File: config.mk
export PLATFORM = asap7
export DESIGN_NAME = rr_decode_arbiter_flat
export DESIGN_NICKNAME = d
export VERILOG_FILES = /design/src/rtl/rr_decode_arbiter_if.sv /design/src/rtl/rr_decode_arbiter.sv /design/src/flat_wrapper.sv
export SDC_FILE = /design/constraint.sdc
export NUM_CORES = 1
export LEC_CHECK = 0
export BUFFER_PORTS_ARGS = -buffer_cell BUFx2_ASAP7_75t_R
export CAP_MARGIN = 40
export CORE_MARGIN = 1
export CORE_UTILIZATION = 50
export CORNER = TC
export CTS_CLUSTER_DIAMETER = 10
export DETAILED_ROUTE_END_ITERATION = 10
export GPL_ROUTABILITY_DRIVEN = 0
export GPL_TIMING_DRIVEN = 0
export HOLD_SLACK_MARGIN = 8.0
export PLACE_DENSITY = 0.78
export SYNTH_ARGS = -nofsm -noshare
export SYNTH_HDL_FRONTEND = slang
export SYNTH_SLANG_ARGS = --single-unit
File: constraint.sdc
# times in ps, capacitances in fF
create_clock -name clk -period 410 [get_ports clk]
set_input_delay 20.5 -clock clk [delete_from_list [all_inputs] [get_ports clk]]
set_output_delay 20.5 -clock clk [all_outputs]
set_load 3 [all_outputs]
File: src/rtl/rr_decode_arbiter_if.sv
// Request/grant bundle between eight requesters and the round-robin decode arbiter.
// master = requester side (drives req), slave = arbiter side (drives grant outputs).
interface rr_decode_arbiter_if;
  logic [7:0] req;
  logic [2:0] grant_sel;
  logic       grant_en;
  logic [7:0] grant_onehot;
  logic [2:0] ptr;
  logic       timeout_pulse;

  modport master (
    output req,
    input  grant_sel, grant_en, grant_onehot, ptr, timeout_pulse
  );

  modport slave (
    input  req,
    output grant_sel, grant_en, grant_onehot, ptr, timeout_pulse
  );
endinterface

File: src/rtl/rr_decode_arbiter.sv
// 8-way round-robin arbiter driving a registered select/enable/one-hot decode stage.
// Optional forced release after HOLD_MAX cycles when ARB_TIMEOUT_EN is defined.
module rr_decode_arbiter #(
  parameter int HOLD_MAX = 15,
  parameter int CNT_W    = 8
) (
  input  logic              clk,
  input  logic              rst_n,
  rr_decode_arbiter_if.slave bus
);

  localparam logic [0:0] IDLE  = 1'b0;
  localparam logic [0:0] GRANT = 1'b1;

  if (CNT_W < 1 || HOLD_MAX < 1 || HOLD_MAX > 255 || (64'd1 << CNT_W) <= 64'(HOLD_MAX)) begin : g_cfg_bad
    $error("rr_decode_arbiter: illegal HOLD_MAX/CNT_W combination");
  end

  logic [0:0] state_q, state_d;
  logic [2:0] sel_q, sel_d;
  logic       en_q, en_d;
  logic [7:0] oh_q, oh_d;
  logic [2:0] ptr_q, ptr_d;
  logic [2:0] winner;

  // Rotate so bit 0 is the pointer position; the lowest set bit is the winner offset.
  function automatic logic [2:0] rr_pick(input logic [7:0] r, input logic [2:0] p);
    logic [15:0] dbl;
    logic [2:0]  off;
    dbl = {r, r} >> p;
    off = 3'd0;
    for (int i = 7; i >= 0; i--) begin
      if (dbl[i]) off = 3'(i);
    end
    return p + off;
  endfunction

  assign winner = rr_pick(bus.req, ptr_q);

`ifdef ARB_TIMEOUT_EN
  localparam logic [CNT_W-1:0] HOLD_LIM = CNT_W'(HOLD_MAX);
  localparam logic [CNT_W-1:0] CNT_MAX  = '1;
  logic [CNT_W-1:0] hold_q, hold_d;
  logic             tp_q, tp_d;
`endif

  always_comb begin
    state_d = state_q;
    sel_d   = sel_q;
    en_d    = en_q;
    oh_d    = oh_q;
    ptr_d   = ptr_q;
`ifdef ARB_TIMEOUT_EN
    hold_d  = hold_q;
    tp_d    = 1'b0;
`endif
    case (state_q)
      IDLE: begin
        if (|bus.req) begin
          sel_d   = winner;
          en_d    = 1'b1;
          oh_d    = 8'b1 << winner;
          state_d = GRANT;
`ifdef ARB_TIMEOUT_EN
          hold_d  = CNT_W'(1);
`endif
        end
      end
      GRANT: begin
        // Owner dropping its request always wins over a simultaneous timeout.
        if (!bus.req[sel_q]) begin
          en_d    = 1'b0;
          oh_d    = 8'h00;
          ptr_d   = sel_q + 3'd1;
          state_d = IDLE;
        end
`ifdef ARB_TIMEOUT_EN
        else if (hold_q == HOLD_LIM) begin
          en_d    = 1'b0;
          oh_d    = 8'h00;
          ptr_d   = sel_q + 3'd1;
          state_d = IDLE;
          tp_d    = 1'b1;
        end else if (hold_q != CNT_MAX) begin
          hold_d  = hold_q + CNT_W'(1);
        end
`endif
      end
      default: begin
        state_d = IDLE;
        en_d    = 1'b0;
        oh_d    = 8'h00;
      end
    endcase
  end

  always_ff @(posedge clk or negedge rst_n) begin
    if (!rst_n) begin
      state_q <= IDLE;
      sel_q   <= 3'd0;
      en_q    <= 1'b0;
      oh_q    <= 8'h00;
      ptr_q   <= 3'd0;
    end else begin
      state_q <= state_d;
      sel_q   <= sel_d;
      en_q    <= en_d;
      oh_q    <= oh_d;
      ptr_q   <= ptr_d;
    end
  end

`ifdef ARB_TIMEOUT_EN
  always_ff @(posedge clk or negedge rst_n) begin
    if (!rst_n) begin
      hold_q <= '0;
      tp_q   <= 1'b0;
    end else begin
      hold_q <= hold_d;
      tp_q   <= tp_d;
    end
  end

  assign bus.timeout_pulse = tp_q;
`else
  assign bus.timeout_pulse = 1'b0;
`endif

  assign bus.grant_sel    = sel_q;
  assign bus.grant_en     = en_q;
  assign bus.grant_onehot = oh_q;
  assign bus.ptr          = ptr_q;

endmodule
File: src/flat_wrapper.sv
// flat-port wrapper written by rule: the top's interface ports become plain ports
module rr_decode_arbiter_flat 
#(
  parameter int HOLD_MAX = 15,
  parameter int CNT_W    = 8
)
  (clk, rst_n, bus_req, bus_grant_sel, bus_grant_en, bus_grant_onehot, bus_ptr, bus_timeout_pulse);
  rr_decode_arbiter_if bus_i ();
  input  logic clk;
  input  logic rst_n;
  input wire logic [$bits(bus_i.req)-1:0] bus_req;
  output wire logic [$bits(bus_i.grant_sel)-1:0] bus_grant_sel;
  output wire logic [$bits(bus_i.grant_en)-1:0] bus_grant_en;
  output wire logic [$bits(bus_i.grant_onehot)-1:0] bus_grant_onehot;
  output wire logic [$bits(bus_i.ptr)-1:0] bus_ptr;
  output wire logic [$bits(bus_i.timeout_pulse)-1:0] bus_timeout_pulse;
  assign bus_i.req = bus_req;
  assign bus_grant_sel = bus_i.grant_sel;
  assign bus_grant_en = bus_i.grant_en;
  assign bus_grant_onehot = bus_i.grant_onehot;
  assign bus_ptr = bus_i.ptr;
  assign bus_timeout_pulse = bus_i.timeout_pulse;
  rr_decode_arbiter #(.HOLD_MAX(HOLD_MAX), .CNT_W(CNT_W)) u_core (.clk(clk), .rst_n(rst_n), .bus(bus_i));
endmodule
Word level (Yosys, flattened, before mapping)
Cells that the tools add are included.

cells by class
  add/subtract/negate cells = 2
  $lt $le $gt $ge = 1
  equality and inequality tests = 2
  shift operators = 2
  mux-type cells = 19
  bitwise gates (word level) = 2
  reduce and logical (&&, ||, !) cells = 4

operators by type and width
  kind                                                        count
  2-to-1 mux 3 bit                                            8
  2-to-1 mux 8 bit                                            2
  case mux 8 bit (2 select lines)                             1
  right shift 16 x 3 -> 8 bit                                 1
  OR reduction 8 bit                                          1
  left shift 1 x 3 -> 8 bit, first input constant             1
  AND reduction 2 bit                                         3
  2-to-1 mux 1 bit                                            5
  less-than comparator 3 x 4 -> 1 bit, second input constant  1
  case mux 1 bit (2 select lines)                             2
  adder 3 x 1 -> 3 bit, second input constant                 1
  adder 3 bit                                                 1
  binary-select mux 1 bit (select 3 bit)                      1
  != test 2 x 1 -> 1 bit, second input constant               1
  != test 2 bit, second input constant                        1
  NOT 1 bit                                                   2

storage, ports and cells
  flip-flop bits (word level) = 16
  bits of input ports = 10
  output and inout bits = 16
  logic and storage cells = 37

Depth between registers and ports, before layout
Gate-level depths: netlist of the first run.

  depth after elaboration = 13
  gate-level depth with buffers = 15
  mapped depth without buffers = 13

Worst setup path before layout of the first run
No wires, ideal clock.

  path type = reg-to-reg
  start = register u_core.ptr_q[1] (netlist: u_core.bus.ptr[1])
  end = register u_core.oh_q[5] (netlist: u_core.bus.grant_onehot[5])
  library setup time = 22.2 ps
  arrival = 418.3 ps
  data required time = 387.8 ps
  slack = -30.5 ps
  cell stages (with the launch flop) = 15
  buffers on the path = 2
  period minus slack after synthesis = 440.5 ps
  cells stage by stage = DFFASRHQNx1 > BUFx12f > BUFx3 > OA211x2 > OR3x1 > AND2x4 > AO221x1 > AO21x2 > NOR2x1 > FAx1 > XNOR2x2 > NAND2x1 > OR3x1 > OAI21x1 > AO32x1

between the ends
  longest elaborated chain between the ends = 13

RTL lines
  element                              line                      RTL
  from (decl)                          rr_decode_arbiter.sv:23   logic [2:0] ptr_q, ptr_d;
  from (signal assigned)               rr_decode_arbiter.sv:109  ptr_q <= ptr_d;
  right shift 16 x 3 -> 8 bit          rr_decode_arbiter.sv:30   dbl = {r, r} >> p;
  2-to-1 mux 3 bit (8 in series)       rr_decode_arbiter.sv:33   if (dbl[i]) off = 3'(i);
  adder 3 bit (*)                      rr_decode_arbiter.sv:35   return p + off;
  left shift 1 x 3 -> 8 bit (*)        rr_decode_arbiter.sv:62   oh_d = 8'b1 << winner;
  2-to-1 mux 8 bit (*)                 rr_decode_arbiter.sv:59   if (|bus.req) begin
  case mux 8 bit (2 select lines) (*)  rr_decode_arbiter.sv:57   case (state_q)
  to (signal assigned)                 rr_decode_arbiter.sv:108  oh_q <= oh_d;
  to (decl)                            rr_decode_arbiter.sv:22   logic [7:0] oh_q, oh_d;

Mark *: on every way between the ends. The rest lies on a longest branch, timed or not. The select of a mux whose other input is x is not followed.
A chain may end at the register's enable or synchronous reset.

Worst setup path in the final report of the first run
  start = register u_core.ptr_q[1] (netlist: u_core.bus.ptr[1])
  end = register u_core.oh_q[2] (netlist: u_core.bus.grant_onehot[2])

The elaborated chain is that of the path after synthesis.

==> run_results.csv, run 1 <==
group,metric,value,unit
detailed_routing,drtAntennaViolNets,0,
clocking,cts_made_buffers,3,
power,finalPower,0.557,mW
timing,rsz0062_at_grt,"yes",
floorplanning,dieArea,73.5,sq um
global_routing,grt_max_degree,17,
power,powerDensity,21200,mW/mm^2
placed_design,place_area,25.4,sq um
timing,setup_tns,-393,ps
global_routing,overflow,0,
detailed_routing,wl,423,um
timing,hold_viol_final,0,
floorplanning,die_x,8.57,um
worst_setup_path,rr_worst_depth,15,
power,leakage,18.4,nW
worst_setup_path,worstPathMaxFanout,10,
timing,clock_skew,3.34,ps
clocking,cts_buffer_depth,2,
global_routing,grt_pass1_vias,1583,
timing,period_share,111,%
logic_synthesis,ys_async_sr_fraction,100,%
timing,timing.fmax,2190,MHz
worst_setup_path,cp.arrival,483,ps
worst_setup_path,reg2reg_slack,-46,ps
clocking,cts_sinks,16,
timing,slew_viol_final,0,
clocking,clk-insertion-delay-late,44,ps
worst_setup_path,critical_path_class,"flop to flop",
logic_synthesis,synth_top_cell_area_share,28.1,%
floorplanning,initial_core_util,51.0,%
global_routing,grt_usage,7.09,%
worst_setup_path,worstReg2RegEnd,"u_core.bus.grant_onehot[2]",
detailed_routing,drt_first_pass_iters,3,
timing,slew_headroom,77.2,%
logic_synthesis,seq_area_frac_synth,28.1,%
floorplanning,io_pins,26,
cells_and_area,postLayoutCellArea,26.3,sq um
logic_synthesis,ys_ff_latch,16,
status,outcome,"complete, but fails checks",
logic_synthesis,synth_cells,174,
floorplanning,die-height,8.57,um
logic_synthesis,avgSynthCellArea,0.124,sq um
timing,finalSetupViolations,10,
floorplanning,core_area,42.3,sq um
power,peakVddDrop,3.80,mV
logic_synthesis,ys_warn_count,1,
timing,setup_slack,-46.5,ps
worst_setup_path,crit_end,"u_core.bus.grant_onehot[2]",
cells_and_area,drive_gt1_share,40.5,%
placed_design,dpl.cell_count,261,
status,violations,"setup timing",
logic_synthesis,synth_top_area_cell,"DFFASRHQNx1",
logic_synthesis,ys.flop_type,"DFFASRHQNx1",
worst_setup_path,startpoint,"u_core.bus.ptr[1]",
worst_setup_path,r2r-start,"u_core.bus.ptr[1]",
clocking,cts-root-buf,"BUFx2",
timing,whs,9.54,ps
min_path,hp-class,"input port to asynchronous set/reset pin",
run,maxCapViolations,0,
worst_setup_path,crit_required,437,ps
timing,tightest_slew,73.1,ps
logic_synthesis,ys_types,38,
logic_synthesis,syn_area,21.6,sq um
timing,fin_crit,456,ps
cells_and_area,nNetsFinal,234,
placed_design,dpl.hpwl,338,um
clocking,cts.clk_slew.worst_paths,29,ps
clocking,htreeDepth,1,
cells_and_area,n_antenna_cell,0,
detailed_routing,route.detailed.drc,0,
detailed_routing,wl_per_cell,1.57,um
global_routing,grt_pass1_wl,699,um
logic_synthesis,synthTopCellsByArea,"DFFASRHQNx1 28%, OA211x2 8.1%, NAND2x1 6.1%, INVx1 5.3%, OA21x2 5.2%",
worst_setup_path,cp-start-kind,"flop",
floorplanning,fp-row-count,24,
cells_and_area,final_cells,270,
clocking,cts_tree,"built",
detailed_routing,drt_iter0_drc,40,
placed_design,numPortBuffers,24,
detailed_routing,num_vias,1752,
detailed_routing,post_drt_via_cell_ratio,6.49,
worst_setup_path,worst_setup_path_end_kind,"flop",
cells_and_area,area_growth,21.6,%
## per-layer routing
layer  routed length [um]  vias up  share of wire, %  global-route usage, %
M5                      7        0               1.7                  0.920
M1                      -      681                 -                      -
M4                     41       12               9.7                   2.85
M3                    214      110                51                   14.6
M7                      0        -                 0                      0
M6                      0        0                 0                      0
M2                    159      949                38                   15.7
## cells in the final DEF (no fill, tap or decap), types with 2 or more instances in the layout
cell,n
AO22x1,5
OR2x2,2
TIEHIx1,16
XNOR2x2,4
NAND2x2,2
AO32x1,8
BUFx3,4
INVx2,2
NAND2x1,15
XNOR2x1,2
BUFx4f,2
OR3x1,11
OAI21x1,3
AOI22x1,2
DFFASRHQNx1,16
AND2x2,8
OA21x2,11
INVx1,26
OA211x2,15
BUFx2,32
AO221x1,2
AO21x1,6
NOR2x1,8
AND3x1,3
## worst min path at each step
| stage | startpoint | end | slack (ps) | cells past startpoint |
|---|---|---|---|---|
| final | rst_n | u_core.bus.grant_sel[1] | 10 | 3 |
| after global routing | rst_n | u_core.bus.grant_sel[1] | 10 | 3 |
| after CTS | rst_n | u_core.bus.grant_sel[1] | 9 | 3 |
| after detailed placement | rst_n | u_core.bus.grant_sel[1] | 31 | 1 |
| after global placement | rst_n | u_core.bus.grant_sel[1] | 30 | 1 |
| after floorplan | rst_n | u_core.bus.grant_en | -0.7 | 0 |
## critical path: stages (launching register included)
cell and delay, ps:
DFFASRHQNx1 64, BUFx12 33, BUFx12f 22, NAND2x2 12, OA211x2 29, OR3x1 22, AND4x1 31, AO221x1 25
AO21x2 24, NOR2x1 13, FAx1 27, XNOR2x2 44, OR2x2 26, INVx1 9, AO21x1 26, AO32x1 28
## metrics by stage
step,util [%],worst slack [ps]
floorplan,-,-28.6
global placement,60.0,-48.8
detailed placement,60.0,-54.0
CTS,61.7,-47.9
global route,62.1,-57.9
finish,62.1,-46.5
## cells by family (layout without fill, tap and decap cells)
| group | after synthesis | after routing | synth area share (%) |
|---|---|---|---|
| buffers and inverters | 37 | 70 | 11.0 |
| adder cells (fa/ha/maj) | 1 | 1 | 0.945 |
| AND/OR/NAND/NOR | 55 | 55 | 23.8 |
| AO/OA/AOI/OAI | 57 | 57 | 31.2 |
| other | 2 | 17 | 0.405 |
| XOR/XNOR | 6 | 6 | 4.59 |
| flip-flops | 16 | 16 | 28.1 |
## where the power goes
| group | switching, mW | total [mW] | internal, mW | leakage (nW) |
|---|---|---|---|---|
| Sequential | 0.0126 | 0.0782 | 0.0656 | 2.61 |
| Clock | 0.0149 | 0.0305 | 0.0157 | 0.443 |
| Combinational | 0.225 | 0.448 | 0.223 | 15.3 |
## cell usage after synthesis (all sizes together), types with 2 or more instances
cell and instances:
NOR2 8, BUF 9, OR3 11, OA211 15
OAI21 3, AND3 4, AOI22 2, AND2 9
AO32 8, AO22 5, OR2 2, INV 28
XNOR2 6, OA21 11, NAND2 17, AO21 7
AO221 2, DFFASRHQN 16
## sequential cells by signal, indices dropped and copies added, names as in the netlist
name	flops
u_core.state_q	1
u_core.bus.grant_onehot	8
u_core.bus.ptr	3
u_core.bus.grant_en	1
u_core.bus.grant_sel	3
## cell type report
type | instances | area [sq um]
Timing Repair Buffer | 29 | 2.16
Buffer | 9 | 1.18
Tap cell | 48 | 1.40
Fill cell | 245 | 16.1
Sequential cell | 16 | 6.07
Clock buffer | 4 | 0.394
Tie cell | 17 | 0.744
Multi-Input combinational cell | 119 | 13.1
Inverter | 28 | 1.25
## repair_timing
item,4_1_cts,5_1_grt
pin swaps,8,2
setup endpoints to repair,10,10
hold buffers,2,0
hold endpoints to repair,16,0
setup buffers,2,1
resized for setup,0,2
No activity file was read; power rests on OpenSTA's default activity.
==> run 2, diff against run 1 <==
Settings changed: PLACE_DENSITY 0.78 to 0.76.
==> run 2 against run 1 <==
The run still ends with setup timing unresolved. Sequential share of layout area about the same. Hold slack better by 14 ps. Fmax up 0.14%. Clock power down 1%. Flip-flop and latch count unchanged. Critical endpoint is now u_core.bus.grant_onehot[7]. Largest cell class unchanged. Largest power group unchanged. Highest routed layer unchanged.
==> run_results.csv, run 2 (same netlist as run 1, synthesis figures left out) <==
group,metric,value,unit
cells_and_area,n_antenna_cell,0,
worst_setup_path,critical_path_class,"flop to flop",
power,p_sw,0.254,mW
timing,tightest_slew,69.9,ps
clocking,cts_sinks,16,
timing,timing.fmax,2190,MHz
power,finalPower,0.557,mW
detailed_routing,wl_m2,153,um
placed_design,dpl.hpwl,334,um
power,p_clk_share,5.4,%
detailed_routing,route.detailed.drc,0,
global_routing,grt_pass1_vias,1642,
timing,fin_crit,456,ps
detailed_routing,drt_iter0_drc,35,
status,outcome,"complete, but fails checks",
cells_and_area,final_common_cell,"BUFx2",
detailed_routing,num_vias,1754,
timing,hold_viol_final,0,
cells_and_area,postLayoutCellArea,26.3,sq um
timing,finalSetupViolations,9,
floorplanning,die_x,8.57,um
power,peakVddDrop,4.35,mV
cells_and_area,nNetsFinal,235,
cells_and_area,final_util,62.2,%
worst_setup_path,reg2reg_slack,-46,ps
timing,setup_tns,-388,ps
worst_setup_path,crit_required,437,ps
clocking,cts-root-buf,"BUFx2",
global_routing,grt_pass1_wl,711,um
floorplanning,die-height,8.57,um
power,seq_power_share,14.0,%
power,p_int,0.303,mW
cells_and_area,area_growth,21.8,%
floorplanning,core_area,42.3,sq um
worst_setup_path,rr_worst_depth,15,
placed_design,place_area,25.4,sq um
clocking,cts_tree,"built",
detailed_routing,drt_first_pass_iters,3,
power,swShare,45.6,%
detailed_routing,wl,412,um
worst_setup_path,worstReg2RegEnd,"u_core.bus.grant_onehot[7]",
timing,rsz0062_at_grt,"yes",
worst_setup_path,crit_slowest_cell,"DFFASRHQNx1",
timing,clock_skew,3.23,ps
worst_setup_path,cp-start-kind,"flop",
global_routing,overflow,0,
power,p_comb_share,80.6,%
worst_setup_path,r2r-start,"u_core.bus.ptr[1]",
worst_setup_path,cp_cell_sequence,"BUFx12 > BUFx12f > NAND2x2 > OA211x2 > OR3x1 > AND2x4 > AO221x1 > AO21x2 > NOR2x1 > FAx1 > XNOR2x2 > NAND2x1 > OR3x1 > OAI21x1 > AO32x1",
run,maxCapViolations,0,
clocking,cts.clk_slew.worst_paths,28,ps
status,violations,"setup timing",
cells_and_area,drive_gt1_share,41.3,%
detailed_routing,routed-wl-m4,41,um
timing,slew_viol_final,0,
timing,setup_slack,-45.8,ps
clocking,clk-insertion-delay-late,44,ps
power,powerDensity,21200,mW/mm^2
timing,whs,24.0,ps
timing,period_share,111,%
detailed_routing,wl_per_cell,1.52,um
placed_design,numPortBuffers,24,
worst_setup_path,worst_setup_path_end_kind,"flop",
min_path,hp-class,"input port to asynchronous set/reset pin",
global_routing,grt_max_degree,17,
floorplanning,fp-row-count,24,
clocking,htreeDepth,1,
detailed_routing,drtAntennaViolNets,0,
worst_setup_path,crit_path_frequent_cell,"OR3x1",
worst_setup_path,cp_slowest_stage_delay,62,ps
worst_setup_path,worstPathMaxFanout,10,
floorplanning,dieArea,73.5,sq um
cells_and_area,final_cell_mix,"33 x BUFx2, 25 x INVx1, 16 x DFFASRHQNx1, 16 x TIEHIx1",
worst_setup_path,cp.arrival,483,ps
timing,slew_headroom,78.2,%
floorplanning,io_pins,26,
detailed_routing,routed.top_layer,"M5",
floorplanning,initial_core_util,51.0,%
detailed_routing,wl_m3,203,um
cells_and_area,largest_reg_flops,8,
clocking,cts_made_buffers,3,
clocking,cts_buffer_depth,2,
detailed_routing,post_drt_via_cell_ratio,6.47,
global_routing,grt_usage,7.19,%
power,leakage,18.4,nW
-- run 2: cell count changes in the layout (fill, tap and decap cells not counted) --
cell	delta
INVx3	+1
BUFx3	+1
BUFx6f	-1
INVx1	-1
BUFx2	+1
-- run 2: area by class of cell --
class	count	area [sq um]
plain buffers	9	1.12
clock buffers	4	0.394
fillers	263	16.0
inverters	28	1.28
multi-input cells	119	13.1
flip-flops and latches	16	6.07
well taps	48	1.40
tie cells	17	0.744
repair buffers	30	2.23
-- run 2: how the worst max path moves through the flow --
stage	end	slack, ps	startpoint	cells past startpoint
2_1_floorplan	u_core.bus.grant_onehot[1]	-29	u_core.bus.ptr[1]	15
3_3_place_gp	u_core.bus.grant_onehot[4]	-48	u_core.bus.ptr[1]	15
3_5_place_dp	u_core.bus.grant_onehot[3]	-51	u_core.bus.ptr[1]	15
4_1_cts	u_core.bus.grant_onehot[3]	-42	u_core.bus.ptr[1]	15
5_1_grt	u_core.bus.grant_onehot[4]	-58	u_core.bus.ptr[1]	15
6_report	u_core.bus.grant_onehot[7]	-46	u_core.bus.ptr[1]	15
-- run 2: critical path, delay by kind of cell, from the launching register on --
kind	cells	cell delay, ps
simple gates	6	123
flops	1	62
buf+inv	2	50
xor+xnor	1	37
fa+ha+maj	1	20
compound gates	5	140
-- run 2: metrics by stage --
stage,cells,setup WS (ps)
after floorplan,189,-28.6
after global placement,261,-48.4
after detailed placement,261,-50.5
after CTS,271,-41.7
after global routing,271,-57.6
final,271,-45.8
-- run 2: power by group through the flow --
stage	combinational, mW	clock (mW)	sequential [mW]
finish	0.449	0.0301	0.0779
CTS	0.444	0.0308	0.0781
detailed placement	0.425	0	0.0795
floorplan	0.373	0	0.0776
global route	0.470	0.0318	0.0792
global placement	0.424	0	0.0792
-- run 2: routing by layer --
layer	GRT usage, %	vias up
M6	0	0
M5	1.72	0
M2	16.5	953
M4	2.69	17
M1	-	683
M7	0	-
M3	14.0	101
-- run 2: what timing repair did --
| item | 4_1_cts | 5_1_grt |
|---|---|---|
| endpoints found under the hold margin | 16 | 0 |
| endpoints found under the setup margin | 10 | 10 |
| setup buffers | 3 | 0 |
| pin swaps | 4 | 3 |
| resized for setup | 0 | 2 |
| hold buffers | 3 | 0 |
